$ cat src/rtl/bch_chien_serial.sv
// Serial Chien search and correction for BCH(15,7) over GF(2^4) (x^4+x+1).
// The locator is evaluated at alpha^-j for j = 0..14, one point per cycle.
// A root at alpha^-j marks bit j of the codeword as erroneous.
//
// state    | meaning
// ---------+--------------------------------------------------------
// S_IDLE   | waiting for a job; in_ready high once reset has released
// S_SEARCH | 15 evaluation cycles, r_j = 0..14
// S_DONE   | result held on the outputs until out_ready
module bch_chien_serial #(
  parameter int N = 15,
  parameter int M = 4
) (
  input  logic         clk,
  input  logic         rst_n,
  input  logic         in_valid,
  output logic         in_ready,
  input  logic [M-1:0] locator0,
  input  logic [M-1:0] locator1,
  input  logic [M-1:0] locator2,
  input  logic [N-1:0] codeword_in,
  output logic         out_valid,
  input  logic         out_ready,
  output logic [N-1:0] data_out,
  output logic [N-1:0] err_vec,
  output logic [1:0]   err_cnt,
  output logic         uncorrectable
);

  localparam logic [1:0] S_IDLE   = 2'd0;
  localparam logic [1:0] S_SEARCH = 2'd1;
  localparam logic [1:0] S_DONE   = 2'd2;

  localparam logic [3:0] J_LAST = 4'd14;

  // Multiply by alpha^-1 = alpha^3 + 1: a right shift with the dropped
  // bit folded back into bits 3 and 0.
  function automatic logic [3:0] mul_ainv(input logic [3:0] v);
    return {v[0], v[3], v[2], v[1] ^ v[0]};
  endfunction

  // Multiply by alpha^-2, two alpha^-1 steps collapsed into XOR logic.
  function automatic logic [3:0] mul_ainv2(input logic [3:0] v);
    return mul_ainv(mul_ainv(v));
  endfunction

  logic [1:0]   r_state;
  logic         r_in_ready;
  logic [3:0]   r_j;
  logic [M-1:0] r_lam0;
  logic [M-1:0] r_t1;
  logic [M-1:0] r_t2;
  logic [N-1:0] r_cw;
  logic [1:0]   r_deg;
  logic [1:0]   r_cnt;
  logic [N-1:0] r_err;
  logic [N-1:0] r_data_out;
  logic [N-1:0] r_err_vec;
  logic [1:0]   r_err_cnt;
  logic         r_unc;

  logic         w_accept;
  logic [M-1:0] w_s;
  logic         w_hit;
  logic [1:0]   w_cnt_nxt;
  logic [N-1:0] w_err_nxt;
  logic         w_unc;
  logic [1:0]   w_deg_in;

  assign w_accept = in_valid & r_in_ready;

  // Locator value at alpha^-j and the root bookkeeping it feeds.
  always_comb begin
    w_s       = r_lam0 ^ r_t1 ^ r_t2;
    w_hit     = (w_s == '0);
    w_cnt_nxt = r_cnt;
    w_err_nxt = r_err;
    if (w_hit) begin
      w_err_nxt = r_err | (N'(1) << r_j);
      if (r_cnt != 2'd3) w_cnt_nxt = r_cnt + 2'd1;
    end
    w_unc = (r_lam0 == '0) || (w_cnt_nxt != r_deg);
  end

  // Degree of the incoming locator, captured with the job.
  always_comb begin
    w_deg_in = 2'd0;
    if (locator2 != '0)      w_deg_in = 2'd2;
    else if (locator1 != '0) w_deg_in = 2'd1;
  end

  // Job sequencing, search datapath and registered result.
  always_ff @(posedge clk or negedge rst_n) begin
    if (!rst_n) begin
      r_state    <= S_IDLE;
      r_in_ready <= 1'b0;
      r_j        <= '0;
      r_lam0     <= '0;
      r_t1       <= '0;
      r_t2       <= '0;
      r_cw       <= '0;
      r_deg      <= '0;
      r_cnt      <= '0;
      r_err      <= '0;
      r_data_out <= '0;
      r_err_vec  <= '0;
      r_err_cnt  <= '0;
      r_unc      <= 1'b0;
    end else begin
      case (r_state)
        S_IDLE: begin
          r_in_ready <= 1'b1;
          if (w_accept) begin
            r_state    <= S_SEARCH;
            r_in_ready <= 1'b0;
            r_j        <= '0;
            r_lam0     <= locator0;
            r_t1       <= locator1;
            r_t2       <= locator2;
            r_cw       <= codeword_in;
            r_deg      <= w_deg_in;
            r_cnt      <= '0;
            r_err      <= '0;
            r_data_out <= '0;
            r_err_vec  <= '0;
            r_err_cnt  <= '0;
            r_unc      <= 1'b0;
          end
        end
        S_SEARCH: begin
          r_t1  <= mul_ainv(r_t1);
          r_t2  <= mul_ainv2(r_t2);
          r_cnt <= w_cnt_nxt;
          r_err <= w_err_nxt;
          r_j   <= r_j + 4'd1;
          if (r_j == J_LAST) begin
            r_state    <= S_DONE;
            r_unc      <= w_unc;
            r_data_out <= w_unc ? r_cw : (r_cw ^ w_err_nxt);
            r_err_vec  <= w_unc ? '0 : w_err_nxt;
            r_err_cnt  <= (r_lam0 == '0) ? 2'd0 : w_cnt_nxt;
          end
        end
        S_DONE: begin
          if (out_ready) begin
            r_state    <= S_IDLE;
            r_in_ready <= 1'b1;
          end
        end
        default: begin
          r_state    <= S_IDLE;
          r_in_ready <= 1'b0;
        end
      endcase
    end
  end

  assign in_ready      = r_in_ready;
  assign out_valid     = (r_state == S_DONE);
  assign data_out      = r_data_out;
  assign err_vec       = r_err_vec;
  assign err_cnt       = r_err_cnt;
  assign uncorrectable = r_unc;

endmodule

$ cat config.mk
export PLATFORM = ihp-sg13g2
export DESIGN_NAME = bch_chien_serial
export DESIGN_NICKNAME = d
export VERILOG_FILES = /design/src/rtl/bch_chien_serial.sv
export SDC_FILE = /design/constraint.sdc
export NUM_CORES = 1
export LEC_CHECK = 0
export BUFFER_PORTS_ARGS = -buffer_cell sg13g2_buf_2
export CAP_MARGIN = 20
export CORE_MARGIN = 25
export CORE_UTILIZATION = 50
export DETAILED_ROUTE_END_ITERATION = 16
export PLACE_DENSITY = 0.71
export RECOVER_POWER = 25
export SETUP_SLACK_MARGIN = 0.05
export SYNTH_ARGS = -nofsm -noshare
export SYNTH_HDL_FRONTEND = slang
export SYNTH_SLANG_ARGS = --single-unit
$ cat constraint.sdc
create_clock -name clk -period 1.75 [get_ports clk]
set_input_delay 0.525 -clock clk [delete_from_list [all_inputs] [get_ports clk]]
set_output_delay 0.525 -clock clk [all_outputs]
set_load 0.01 [all_outputs]
==> results.cfg, run 1 <==
[floorplanning]
core_um2 = 14800
io_pins = 66
rows = 32
die_x_um = 173
tap_cells = 0
die_area_um2 = 29900
initial_core_util = 0.510
die_h_um = 173

[setup_path]
timing.critical_path.from = r_lam0[1]$_DFFE_PN0P_
crit_arrival_ns = 1.86
cp_slowest_cell = nor4_2
cpPeakStageDelay_ns = 0.23
rr_endpoint = data_out[3]$_DFFE_PN0P_
cp_max_fo = 8
worstSetupPathType = register to register
r2r_cells = 9
r2r-start = r_lam0[1]$_DFFE_PN0P_
required_ns = 1.96
r2r_slack_ns = 0.1
worstPathCellList = xnor2_1 > xnor2_1 > nor4_2 > buf_4 > mux2_1 > nor4_2 > buf_4 > a221oi_1 > nand2b_1
startpoint_type = register
end_kind = register

[routing]
wl_per_cell_um = 27.2
routed_wl_mm = 15.1
drtIter0Drc = 178
drc = 0
dr.pass1.iters = 4
antenna_left = 0
routed_via_density = 6.26
vias = 3475

[global_routing]
overflow = 0
grt_pass1_wl_mm = 24.0
grt_antenna_before_repair = 0
grt_pass1_vias = 3710
track_usage = 0.0679
grt_max_degree = 17

[layout]
syn2layout_area_growth_pct = 17.6
fillCellCount = 794
n_antenna_cell = 0
multi_input_area_um2 = 3060
drive_above_1_share = 0.184
fin_nets = 578
seq_area_um2 = 4220

[sta]
tightest_slew_ns = 0.292
hold_viol = 0
slew_violations = 0
timing.fmax_mhz = 605
layout_worst_path_cycle_share = 0.944
layout_min_cycle_time_ns = 1.65
drv_fanout = 1
grt_setup_unrepaired = true
maxSlewHeadroom = 0.884
worst_clock_skew_ns = 0.00236
fin_hold_ws_ns = 0.286
setup_viol = 0

[clocking]
cts.sink_count = 86
clk_latency_ns = 0.33
cts_root_buf = buf_4
cts_buffer_depth = 2
cts_tree = done
cts_buffers = 17
htree_levels = 4
path_clk_slew_ns = 0.03

[synthesis]
yosysSeqAreaShare = 0.558
netlist_area_um2 = 7560
ys_types = 30
synth_area_per_cell_um2 = 17.8
ys_ff_latch = 86
syn_nets = 456
synth_cells = 425
yosys_warnings = 1

[pwr]
leakage_nw = 418
peakVddDrop_uv = 8600
total_power_w = 0.00696
power_density_nw_per_um2 = 782

[status]
violations = fanout limit
status = finished with violations

[placed_design]
hpwl_mm = 11.8
io_buffers = 65
place_congestion = 0.509

[hold_path]
whs_path_depth = 2
min_path_type = register to register
holdPathEnd = err_vec[8]$_DFFE_PN0P_
hold_start = err_vec[8]$_DFFE_PN0P_

[run]
cap_violations = 0
[synth_stat cells]
cell type	count	area share
buf_1	19	0.018
buf_8	2	0.0062
nor4_2	3	0.0086
nand3_1	14	0.017
nor4_1	6	0.0086
a221oi_1	8	0.015
and2_1	5	0.0060
or3_1	9	0.015
nand2b_1	8	0.0096
nor2b_2	1	0.0017
inv_1	16	0.012
dfrbpq_1	86	0.56
or4_1	2	0.0038
a21o_1	3	0.0050
nand2_1	51	0.049
xnor2_1	8	0.015
mux2_1	26	0.062
nor2b_1	8	0.0096
and3_1	2	0.0034
nor2_1	31	0.030
nand3b_1	2	0.0034
o21ai_1	48	0.058
nand4_1	1	0.0014
nor3_1	19	0.023
or2_1	1	0.0012
a22oi_1	7	0.010
buf_2	4	0.0048
a21oi_1	31	0.037
xor2_1	3	0.0058
and4_1	1	0.0019
[stage by stage]
stage	area (um2)	setup TNS [ns]	setup slack (ns)	utilization	std cells
6_report	8890	0	0.0984	0.600	555
5_1_grt	8890	-0.0126	-0.00833	0.600	555
4_1_cts	8830	0	0.0775	0.596	551
3_5_place_dp	8380	0	0.0146	0.566	524
3_3_place_gp	8380	0	0.144	0.566	524
2_1_floorplan	7560	0	0.180	-	425
[power breakdown]
part / switching [W] / internal (W) / total [W]
Combinational: 0.000961 / 0.000817 / 0.00178
Sequential: 0.000370 / 0.00360 / 0.00397
Clock: 0.000505 / 0.000706 / 0.00121
Total: 0.00184 / 0.00512 / 0.00696
[critical path, delay by kind of cell, from the launching register on]
kind,cells,cell delay (ns)
xor+xnor,2,0.23
buf+inv,2,0.35
compound gates,1,0.07
simple gates,3,0.48
mux,1,0.19
flops,1,0.21
[metal layers]
layer	part of all wire	wire length (um)	global-route usage
Metal2	0.50	7620	0.163
Metal3	0.46	6990	0.111
Metal4	0.032	490	0.00292
Metal5	0	0	0
[worst max-delay path by stage]
stage	end	slack [ns]	cells after the start
after floorplan	data_out[1]$_DFFE_PN0P_	0.18	8
after global placement	data_out[8]$_DFFE_PN0P_	0.14	9
after detailed placement	data_out[8]$_DFFE_PN0P_	0.01	9
after CTS	data_out[3]$_DFFE_PN0P_	0.08	9
after global routing	data_out[11]$_DFFE_PN0P_	-0.008	9
final	data_out[3]$_DFFE_PN0P_	0.1	9
[cells by family after synthesis]
group	count (synthesis)	synth area share
flops	86	0.558
xor+xnor	11	0.0211
mux	26	0.0624
buf+inv	41	0.0408
compound gates	97	0.125
simple gates	164	0.193
[area by class of cell]
cell class | count | share of cell area
Clock buffer | 17 | 0.0441
Sequential cell | 86 | 0.475
Multi-Input combinational cell | 298 | 0.344
Timing Repair Buffer | 128 | 0.121
Clock inverter | 10 | 0.00612
Inverter | 16 | 0.00980
[flip-flops by register name, indices dropped and copies added, names as in the netlist]
register       cells
r_lam0             4
r_cw              15
data_out          15
err_cnt            2
r_cnt              2
in_ready           1
r_state            2
r_t2               4
r_err             15
err_vec           15
uncorrectable      1
r_deg              2
r_j                4
r_t1               4
[placed cells by master (no fill, tap or decap), types with 3 or more instances in the layout]
cell | netlist | routed
o21ai_1 | 48 | 48
inv_1 | 16 | 26
mux2_1 | 26 | 26
nor2_1 | 31 | 31
xnor2_1 | 8 | 8
a22oi_1 | 7 | 7
a21oi_1 | 31 | 31
dfrbpq_2 | 0 | 3
and2_1 | 5 | 5
nand2_1 | 51 | 49
nand3_1 | 14 | 14
buf_1 | 19 | 54
or3_1 | 9 | 9
dfrbpq_1 | 86 | 83
a221oi_1 | 8 | 8
buf_4 | 0 | 4
buf_8 | 2 | 16
buf_2 | 4 | 71
xor2_1 | 3 | 3
nand2b_1 | 8 | 8
nor4_1 | 6 | 5
nor2b_1 | 8 | 7
nor3_1 | 19 | 19
a21o_1 | 3 | 3
nor4_2 | 3 | 4
[repair_timing]
item	in CTS	in global routing
hold buffers	0	0
endpoints found under the setup margin	11	24
resized for setup	1	12
setup buffers	0	4
pin swaps	0	11
No activity file was read; power rests on OpenSTA's default activity.
==> run 2, diff against run 1 <==
--- a/config.mk
+++ b/config.mk
@@ -10,6 +10,7 @@
 export CORE_MARGIN = 25
 export CORE_UTILIZATION = 50
 export DETAILED_ROUTE_END_ITERATION = 16
+export GPL_TIMING_DRIVEN = 0
 export PLACE_DENSITY = 0.71
 export RECOVER_POWER = 25
 export SETUP_SLACK_MARGIN = 0.05
==> results.cfg, run 2 (synthesis gave the netlist of run 1 again) <==
[clocking]
cts_buffer_depth = 2
cts_buffers = 17
cts_root_buf = buf_4
htree_levels = 4
cts_tree = done
postCtsHoldBufs = 0
cts.sink_count = 86
path_clk_slew_ns = 0.04
clk_latency_ns = 0.34

[routing]
routed_via_density = 6.46
metal2Wirelength_mm = 9.37
wl_per_cell_um = 29.9
vias = 3914
drtIter0Drc = 188
route.metal3.wl_mm = 7.98
wl_metal4_um = 720
routed_wl_mm = 18.1
dr.pass1.iters = 7
antenna_left = 0
drc = 0

[sta]
worst_clock_skew_ns = 0.0120
drv_fanout = 1
layout_min_cycle_time_ns = 1.80
fin_hold_ws_ns = 0.286
setup_viol = 25
grt_setup_unrepaired = true
timing.fmax_mhz = 555
slew_violations = 0
tightest_slew_ns = 0.369
hold_viol = 0
setup_ws_ns = -0.0507
maxSlewHeadroom = 0.853
layout_worst_path_cycle_share = 1.03

[pwr]
peakVddDrop_uv = 8300
leakage_nw = 387
total_power_w = 0.00750
power_density_nw_per_um2 = 779

[global_routing]
grt_pass1_vias = 3891
grt_max_degree = 17
grt_antenna_before_repair = 0
grt_pass1_wl_mm = 27.2
overflow = 0
track_usage = 0.0791

[placed_design]
place_congestion = 0.499
hpwl_mm = 13.2
io_buffers = 65
place_area_um2 = 8420

[floorplanning]
die_area_um2 = 29900
core_um2 = 14800
die_x_um = 173
rows = 32
initial_core_util = 0.510
tap_cells = 0
die_h_um = 173
io_pins = 66

[setup_path]
worstSetupPathType = register to register
required_ns = 1.97
end_kind = register
worstPathCellList = xor2_1 > xnor2_1 > nor4_2 > buf_2 > buf_8 > mux2_1 > a221oi_1 > buf_2 > buf_8 > buf_16 > buf_16 > o21ai_1
startpoint_type = register
cp_max_fo = 8
cpPeakStageDelay_ns = 0.24
crit_arrival_ns = 2.02
crit_family = buffers and inverters
cp_num_buf_inv = 6
cp_slowest_cell = a221oi_1

[layout]
n_antenna_cell = 0
fin_nets = 629
mostFrequentLayoutCell = buf_2
drive_above_1_share = 0.241
final_cell_area_um2 = 9630
syn2layout_area_growth_pct = 27.5
fillCellCount = 730
final_cell_mix = buf_2, buf_1, dfrbpq_1
post-route-util = 0.651

[run]
cap_violations = 0

[hold_path]
min_path_type = register to register

[status]
violations = fanout limit, setup timing
status = finished with violations
[run 2: stage by stage]
step | setup WS [ns] | instances | TNS, ns
CTS | 0.0520 | 579 | 0
detailed placement | -0.615 | 528 | -21.48
global route | -0.215 | 606 | -3.44
finish | -0.0507 | 606 | -0.763
global placement | -0.285 | 490 | -14.63
floorplan | 0.180 | 425 | 0
[run 2: cell type report]
class | count | area [um2] | area share
plain buffers | 25 | 249 | 0.0258
clock buffers | 17 | 392 | 0.0407
clock inverters | 10 | 54.4 | 0.00565
inverters | 16 | 87.1 | 0.00904
multi-input cells | 298 | 3120 | 0.323
flip-flops and latches | 86 | 4230 | 0.439
repair buffers | 154 | 1510 | 0.157
[run 2: path summary, 6_finish.rpt]
| kind | from | endpoint | slack [ns] | cells after the start |
|---|---|---|---|---|
| min in group asynchronous | rst_n | r_err[10]$_DFFE_PN0P_ | 0.60 | 2 |
| setup reg to reg | r_t1[0]$_DFFE_PN0P_ | err_vec[10]$_DFFE_PN0P_ | -0.05 | 12 |
| setup / recovery | r_t1[0]$_DFFE_PN0P_ | err_vec[10]$_DFFE_PN0P_ | -0.05 | 12 |
| hold reg to reg | err_vec[9]$_DFFE_PN0P_ | err_vec[9]$_DFFE_PN0P_ | 0.29 | 2 |
| max in group asynchronous | rst_n | data_out[2]$_DFFE_PN0P_ | 0.57 | 4 |
| hold / removal | err_vec[9]$_DFFE_PN0P_ | err_vec[9]$_DFFE_PN0P_ | 0.29 | 2 |
[run 2: metal layers]
metal	part of all wire	track usage	up-vias
Metal4	0.040	0.000730	5
Metal2	0.52	0.194	1862
Metal5	0.0025	0	-
Metal1	-	-	1918
Metal3	0.44	0.128	129
[run 2: power by group]
part	internal, W	switching [W]	total [W]
Combinational	0.00110	0.00120	0.00231
Sequential	0.00360	0.000347	0.00395
Clock	0.000707	0.000533	0.00124
[run 2: repair_timing]
action,CTS,global route
setup buffers,24,32
pin swaps,7,24
resized for setup,42,35
hold endpoints to repair,0,0
endpoints found under the setup margin,56,55
[run 2: worst min-delay path, delay by kind of cell, from the launching register on]
family	cells	cell delay [ns]
AND/OR/NAND/NOR	1	0.04
AO/OA/AOI/OAI	1	0.04
flip-flops	1	0.18
==> run 3, diff against run 2 <==
--- a/config.mk
+++ b/config.mk
@@ -13,7 +13,7 @@
 export GPL_TIMING_DRIVEN = 0
 export PLACE_DENSITY = 0.71
 export RECOVER_POWER = 25
-export SETUP_SLACK_MARGIN = 0.05
+export SETUP_SLACK_MARGIN = 0.15
 export SYNTH_ARGS = -nofsm -noshare
 export SYNTH_HDL_FRONTEND = slang
 export SYNTH_SLANG_ARGS = --single-unit
==> results.cfg, run 3 (synthesis gave the netlist of run 1 again) <==
[setup_path]
required_ns = 1.96
end_kind = register
startpoint_type = register
r2r-start = r_t1[0]$_DFFE_PN0P_
rr_endpoint = r_t1[0]$_DFFE_PN0P_
cp_max_fo = 4
crit_arrival_ns = 2.07
r2r_cells = 23
worstSetupPathType = register to register
r2r_slack_ns = -0.11

[layout]
fin_nets = 634
fillCellCount = 732
drive_above_1_share = 0.237
n_antenna_cell = 0
post-route-util = 0.653
syn2layout_area_growth_pct = 27.9
final_cell_mix = buf_1, dfrbpq_1, buf_2
mostFrequentLayoutCell = buf_1
final_cells = 611

[sta]
hold_viol = 0
maxSlewHeadroom = 0.842
timing.fmax_mhz = 536
slew_violations = 0
layout_min_cycle_time_ns = 1.86
drv_fanout = 1
layout_worst_path_cycle_share = 1.07
grt_setup_unrepaired = true
setup_ws_ns = -0.115
setup_viol = 19
worst_clock_skew_ns = 0.0105
tightest_slew_ns = 0.396
tns_ns = -0.710

[placed_design]
io_buffers = 65
place_congestion = 0.499
hpwl_mm = 13.2
placed_cells = 528

[floorplanning]
rows = 32
core_um2 = 14800
initial_core_util = 0.510
die_h_um = 173
io_pins = 66
die_x_um = 173
tap_cells = 0
die_area_um2 = 29900

[pwr]
power_density_nw_per_um2 = 780
peakVddDrop_uv = 8620
leakage_nw = 384
total_power_w = 0.00754

[run]
cap_violations = 0

[hold_path]
holdPathEnd = err_vec[5]$_DFFE_PN0P_
min_path_type = register to register
whs_path_depth = 2
hold_start = err_vec[5]$_DFFE_PN0P_

[clocking]
cts_buffers = 17
cts.sink_count = 86
htree_levels = 4
cts_tree = done
clk_latency_ns = 0.34
cts_root_buf = buf_4
path_clk_slew_ns = 0.04
cts_buffer_depth = 2

[routing]
wl_per_cell_um = 29.7
drc = 0
routed_via_density = 6.32
drtIter0Drc = 191
dr.pass1.iters = 4
antenna_left = 0
vias = 3860
routed_wl_mm = 18.2

[global_routing]
grt_pass1_vias = 3887
grt_pass1_wl_mm = 27.2
track_usage = 0.0790
grt_max_degree = 17
overflow = 0
grt_antenna_before_repair = 0

[status]
violations = fanout limit, setup timing
status = finished with violations
==> run 3: worst max-delay path by stage <==
stage                                    from                       end  slack, ns  cells after the start
after floorplan           r_t1[0]$_DFFE_PN0P_   data_out[1]$_DFFE_PN0P_       0.18                      8
after global placement               in_valid  data_out[10]$_DFFE_PN0P_      -0.28                     10
after detailed placement             in_valid  data_out[10]$_DFFE_PN0P_      -0.62                     12
after CTS                 r_t1[1]$_DFFE_PN0P_   err_vec[10]$_DFFE_PN0P_       0.06                     11
after global routing      r_t1[0]$_DFFE_PN0P_       r_t1[0]$_DFFE_PN0P_      -0.31                     23
final                     r_t1[0]$_DFFE_PN0P_       r_t1[0]$_DFFE_PN0P_      -0.11                     23
==> run 3: critical path, cell delays in order (launching register included) <==
cell      delay (ns)
dfrbpq_2        0.21
buf_1           0.08
buf_1           0.07
buf_1           0.08
buf_1           0.08
buf_1           0.07
buf_1           0.07
buf_1           0.07
buf_1           0.06
buf_1           0.06
buf_1           0.06
buf_1           0.06
buf_1           0.06
buf_1           0.07
buf_1           0.07
buf_1           0.06
buf_1           0.06
buf_1           0.06
buf_1           0.06
buf_1           0.06
buf_1           0.07
buf_1           0.08
o21ai_1         0.05
o21ai_1         0.04
==> run 3: stage by stage <==
stage,worst slack (ns),area (um2),hold WS (ns)
final,-0.115,9660,0.286
after global routing,-0.308,9660,0.301
after CTS,0.0596,9340,0.287
after detailed placement,-0.615,8420,0.277
after global placement,-0.285,8150,0.270
after floorplan,0.180,7560,0.262
==> run 3: what timing repair did <==
item                                    in CTS  in global routing
pin swaps                                   16                 13
setup buffers                               27                 29
endpoints found under the setup margin      59                 56
gates resized for setup                     59                 20
hold buffers                                 0                  0
cloned                                       0                  0
==> run 3: routing by layer <==
| layer | GRT usage | part of all wire | wire (um) |
|---|---|---|---|
| Metal4 | 0.000584 | 0.043 | 778 |
| Metal2 | 0.193 | 0.51 | 9350 |
| Metal5 | 0 | 0.0028 | 51 |
| Metal3 | 0.129 | 0.44 | 8000 |
==> run 3: report_power, final <==
| part | switching (W) | internal (W) |
|---|---|---|
| Sequential | 0.000349 | 0.00360 |
| Clock | 0.000532 | 0.000707 |
| Combinational | 0.00122 | 0.00113 |
| Total | 0.00210 | 0.00544 |
==> run 3: layout make-up <==
cell class,count,area (um2),area share
Inverter,16,87.1,0.00901
Clock inverter,10,54.4,0.00563
Buffer,25,252,0.0261
Multi-Input combinational cell,298,3140,0.325
Sequential cell,86,4230,0.438
Timing Repair Buffer,159,1510,0.156
Clock buffer,17,392,0.0406
